### src/rtl/ex_mem_redirect.sv
`default_nettype none
// ============================================================================
//  Module      : ex_mem_redirect
//  Description : EX->MEM control-flow pipeline register. It generates the
//                one-shot redirect and the IF/ID and ID/EX flushes, and it
//                squashes the wrong-path instruction in EX.
//                Optional macro REDIRECT_STATS_EN adds taken/branch counters.
//  Revision    : 1.0 - initial release
// ============================================================================
module ex_mem_redirect #(
    parameter int ADDR_LEN = 32
) (
    input  logic                clk,
    input  logic                rst,
    input  logic                hold,
    input  logic                id_ex_valid,
    input  logic                ex_jump_flag,
    input  logic [ADDR_LEN-1:0] ex_jump_target,
    input  logic                ex_branch_flag,
    input  logic                ex_zero,
    input  logic [ADDR_LEN-1:0] ex_branch_target,
    input  logic [ADDR_LEN-1:0] ex_pc_plus_4,
    output logic                ex_mem_valid,
    output logic                ex_mem_jump_flag,
    output logic [ADDR_LEN-1:0] ex_mem_jump_target,
    output logic                ex_mem_branch_flag,
    output logic                ex_mem_zero,
    output logic [ADDR_LEN-1:0] ex_mem_branch_target,
    output logic [ADDR_LEN-1:0] ex_mem_pc_plus_4,
    output logic                redirect,
    output logic [ADDR_LEN-1:0] redirect_target,
    output logic                flush_if_id,
    output logic                flush_id_ex
`ifdef REDIRECT_STATS_EN
    ,
    output logic [31:0]         taken_cnt,
    output logic [31:0]         branch_cnt
`endif
);

    logic                r_valid_q,         w_valid_d;
    logic                r_jump_flag_q,     w_jump_flag_d;
    logic [ADDR_LEN-1:0] r_jump_target_q,   w_jump_target_d;
    logic                r_branch_flag_q,   w_branch_flag_d;
    logic                r_zero_q,          w_zero_d;
    logic [ADDR_LEN-1:0] r_branch_target_q, w_branch_target_d;
    logic [ADDR_LEN-1:0] r_pc_plus_4_q,     w_pc_plus_4_d;
    logic                w_redirect;
    logic [ADDR_LEN-1:0] w_redirect_target;

    always_comb begin
        // Hold keeps a pending redirect latent so it fires exactly once later.
        w_redirect        = r_valid_q & ~hold &
                            (r_jump_flag_q | (r_branch_flag_q & r_zero_q));
        w_redirect_target = r_jump_flag_q ? r_jump_target_q : r_branch_target_q;

        w_valid_d         = r_valid_q;
        w_jump_flag_d     = r_jump_flag_q;
        w_jump_target_d   = r_jump_target_q;
        w_branch_flag_d   = r_branch_flag_q;
        w_zero_d          = r_zero_q;
        w_branch_target_d = r_branch_target_q;
        w_pc_plus_4_d     = r_pc_plus_4_q;
        if (!hold) begin
            // The instruction in EX is wrong-path whenever we redirect now.
            w_valid_d         = id_ex_valid & ~w_redirect;
            w_jump_flag_d     = ex_jump_flag;
            w_jump_target_d   = ex_jump_target;
            w_branch_flag_d   = ex_branch_flag;
            w_zero_d          = ex_zero;
            w_branch_target_d = ex_branch_target;
            w_pc_plus_4_d     = ex_pc_plus_4;
        end
    end

    always_ff @(posedge clk or posedge rst) begin
        if (rst) begin
            r_valid_q         <= 1'b0;
            r_jump_flag_q     <= 1'b0;
            r_jump_target_q   <= '0;
            r_branch_flag_q   <= 1'b0;
            r_zero_q          <= 1'b0;
            r_branch_target_q <= '0;
            r_pc_plus_4_q     <= '0;
        end else begin
            r_valid_q         <= w_valid_d;
            r_jump_flag_q     <= w_jump_flag_d;
            r_jump_target_q   <= w_jump_target_d;
            r_branch_flag_q   <= w_branch_flag_d;
            r_zero_q          <= w_zero_d;
            r_branch_target_q <= w_branch_target_d;
            r_pc_plus_4_q     <= w_pc_plus_4_d;
        end
    end

    assign ex_mem_valid         = r_valid_q;
    assign ex_mem_jump_flag     = r_jump_flag_q;
    assign ex_mem_jump_target   = r_jump_target_q;
    assign ex_mem_branch_flag   = r_branch_flag_q;
    assign ex_mem_zero          = r_zero_q;
    assign ex_mem_branch_target = r_branch_target_q;
    assign ex_mem_pc_plus_4     = r_pc_plus_4_q;
    assign redirect             = w_redirect;
    assign redirect_target      = w_redirect_target;
    assign flush_if_id          = w_redirect;
    assign flush_id_ex          = w_redirect;

`ifdef REDIRECT_STATS_EN
    logic [31:0] r_taken_cnt_q,  w_taken_cnt_d;
    logic [31:0] r_branch_cnt_q, w_branch_cnt_d;

    // Gating on ~hold makes each instruction count once across a long stall.
    always_comb begin
        w_taken_cnt_d  = r_taken_cnt_q;
        w_branch_cnt_d = r_branch_cnt_q;
        if (w_redirect) begin
            w_taken_cnt_d = r_taken_cnt_q + 32'd1;
        end
        if (r_valid_q && !hold && r_branch_flag_q) begin
            w_branch_cnt_d = r_branch_cnt_q + 32'd1;
        end
    end

    always_ff @(posedge clk or posedge rst) begin
        if (rst) begin
            r_taken_cnt_q  <= 32'd0;
            r_branch_cnt_q <= 32'd0;
        end else begin
            r_taken_cnt_q  <= w_taken_cnt_d;
            r_branch_cnt_q <= w_branch_cnt_d;
        end
    end

    assign taken_cnt  = r_taken_cnt_q;
    assign branch_cnt = r_branch_cnt_q;
`endif

endmodule
`default_nettype wire

### config.mk
export PLATFORM = ihp-sg13g2
export DESIGN_NAME = ex_mem_redirect
export DESIGN_NICKNAME = d
export VERILOG_FILES = /design/src/rtl/ex_mem_redirect.sv
export SDC_FILE = /design/constraint.sdc
export NUM_CORES = 1
export LEC_CHECK = 0
export BUFFER_PORTS_ARGS = -buffer_cell sg13g2_buf_2
export CORE_UTILIZATION = 50
export DETAILED_ROUTE_END_ITERATION = 10
export GPL_TIMING_DRIVEN = 0
export PLACE_DENSITY_LB_ADDON = 0.12
export SLEW_MARGIN = 40
export SYNTH_ARGS = -nofsm -noshare
export SYNTH_HDL_FRONTEND = slang
export SYNTH_SLANG_ARGS = --single-unit
### constraint.sdc
create_clock -name clk -period 6.5 [get_ports clk]
set_input_delay 0.65 -clock clk [delete_from_list [all_inputs] [get_ports clk]]
set_output_delay 0.65 -clock clk [all_outputs]
set_load 0.05 [all_outputs]
==> out/metrics.yaml <==
timing:
  fin_hold_ws_ns: 0.318
  fmax_mhz: 503
  grt_setup_unrepaired: "false"
  final.min_clock_period_ns: 1.99
  timing.final.crit_share: 0.306
  relSlewSlack: 0.752
  skew_ns: 0.00174
  setup_slack_ns: 4.51
  worstMarginPinSlew_ns: 0.623
  finalSetupViolations: 0
  slew_violations: 0
  drv_fanout: 1
  finalHoldViolCount: 0
  tns_ns: 0
detailed_routing:
  first_pass_iters: 4
  drtAntennaViolNets: 0
  totalWireLength_mm: 18.3
  drtIter0Drc: 124
  drc_errors: 0
  via_per_inst: 5.39
  routed-wl-metal4_um: 96
  wire_per_inst_um: 33.1
  wl_metal3_mm: 8.13
  vias: 2973
  wl_metal2_mm: 10.1
hold_path:
  worstHoldPathType: "flip-flop to flip-flop"
clock_tree:
  cts_root_buf: "buf_4"
  postCtsResizedCells: 0
  htreeDepth: 4
  holdBufCountCts: 0
  numClockSinks: 100
  cts_buffers: 17
  path_clk_slew_ns: 0.04
  clkLatencyLatePin_ns: 0.33
  tritoncts: "built"
  post-cts-setup-buffer-count: 0
  clock_path_buffers: 2
grt:
  grt_max_degree: 17
  grt_first_pass_wirelength_mm: 26.5
  first_global_vias: 3437
  grt_antenna_before_repair: 0
  grt.total_usage: 0.0940
  gr-total-overflow: 0
placement:
  pre_cts_slack_ns: 4.43
  dp.cells: 523
  port_buffers: 236
  hpwl_mm: 15.2
  post_dp_cell_area_um2: 10300
  place_congestion: 0.575
outcome:
  violations: "fanout limit"
  status: "finished with violations"
logic_synthesis:
  ys_seq_elements: 100
  syn-instance-count: 257
  synth_area_um2: 7920
  avgSynthCellArea_um2: 30.8
  yosys_warnings: 1
  mappedNetlistNets: 360
  ys_types: 11
  yosysSeqAreaShare: 0.619
worst_setup_path:
  critPathLaunchType: "flip-flop"
  worstPathRequired_ns: 5.85
  endpoint_kind: "output pin"
  crit_chain: "buf_4 -> buf_8 -> buf_1 -> mux2_1 -> buf_2"
  critPathMaxFanout: 8
  worstPathArrival_ns: 1.34
  path_class: "flip-flop to output pin"
  cp_top_family: "buffers and inverters"
  crit_slowest_cell: "mux2_1"
  critPathMaxStageDelay_ns: 0.23
  cp.buffers_inverters: 4
finish:
  nets: 645
  layout.cells.non_filler: 552
  drive_gt1_frac: 0.487
  fillCellCount: 652
  postLayoutCoreUtil: 0.708
  final_area_um2: 10700
  n_antenna_cell: 0
  syn_to_final_growth_pct: 35.6
floorplanning:
  die_h_um: 161
  die-area_um2: 25900
  core-area_um2: 15200
  start_util: 0.522
  boundaryPins: 238
  num_rows: 32
  n_tap_cell: 0
  dieWidth_um: 161
pwr:
  leakage_nw: 375
  power.density_nw_per_um2: 151
  total_power_mw: 1.62
  peakVddDrop_v: 0.00156
flow_run:
  cap_viol_max_count: 0
-- worst register-to-register path, stage delays in order (launching register included) --
cell	delay (ns)
dfrbpq_1	0.19
buf_4	0.13
buf_8	0.09
buf_1	0.21
mux2_1	0.15
-- cell type report --
cell class / instances / area [um^2] / area share
timing repair buffer: 266 / 2360 / 0.220
inverter: 3 / 16.3 / 0.00152
clock buffer: 17 / 392 / 0.0365
sequential: 100 / 4900 / 0.456
multi-input combinational: 136 / 2430 / 0.227
clock inverter: 12 / 65.3 / 0.00609
buffer: 18 / 570 / 0.0531
-- logic make-up after synthesis --
kind of cell           after synthesis  synth area share
and+or+nand+nor                      3           0.00344
buffers and inverters               21            0.0740
DFF                                100             0.619
AOI/OAI and AO/OA                    2           0.00344
muxes                              131             0.300
-- placed cells by master (no fill, tap or decap) --
cell type / count
buf_2: 236
mux2_1: 131
dfrbpq_1: 100
buf_1: 32
buf_8: 21
inv_1: 15
buf_16: 9
buf_4: 3
nor2b_1: 2
a21o_1: 1
and2_1: 1
a221oi_1: 1
-- power by group --
part | switching (mW) | internal (mW)
sequential | 0.0270 | 0.885
clock | 0.154 | 0.191
combinational | 0.223 | 0.138
total | 0.403 | 1.21
-- cells in the mapped netlist, drive strengths merged --
| master | number | area share |
|---|---|---|
| mux2 | 131 | 0.30 |
| dfrbpq | 100 | 0.62 |
| buf | 18 | 0.072 |
| inv | 3 | 0.0021 |
| nor2b | 2 | 0.0023 |
| a21o | 1 | 0.0016 |
| a221oi | 1 | 0.0018 |
| and2 | 1 | 0.0011 |
-- layer usage --
layer,part of all wire,GRT usage,vias to the layer above
Metal3,0.44,0.151,12
Metal1,-,-,1576
Metal5,0,0,-
Metal4,0.0053,0,0
Metal2,0.55,0.235,1385
-- state kept, by name, summed over array words and instances, names as in the netlist --
signal                cells
ex_mem_valid              1
ex_mem_jump_target       32
ex_mem_pc_plus_4         32
ex_mem_jump_flag          1
ex_mem_branch_target     32
ex_mem_zero               1
ex_mem_branch_flag        1
-- worst paths after layout --
path	start	endpoint	slack (ns)	depth (start not counted)
setup / recovery	ex_mem_jump_flag	redirect_target[30]	4.51	5
hold / removal	ex_mem_pc_plus_4[5]	ex_mem_pc_plus_4[5]	0.32	1
setup reg to reg	ex_mem_jump_flag	ex_mem_jump_flag	5.60	4
hold reg to reg	ex_mem_pc_plus_4[5]	ex_mem_pc_plus_4[5]	0.32	1
max in group asynchronous	rst	ex_mem_pc_plus_4[6]	5.05	6
min in group asynchronous	rst	ex_mem_jump_target[31]	0.74	3
Power figures use the tool's default switching activity.
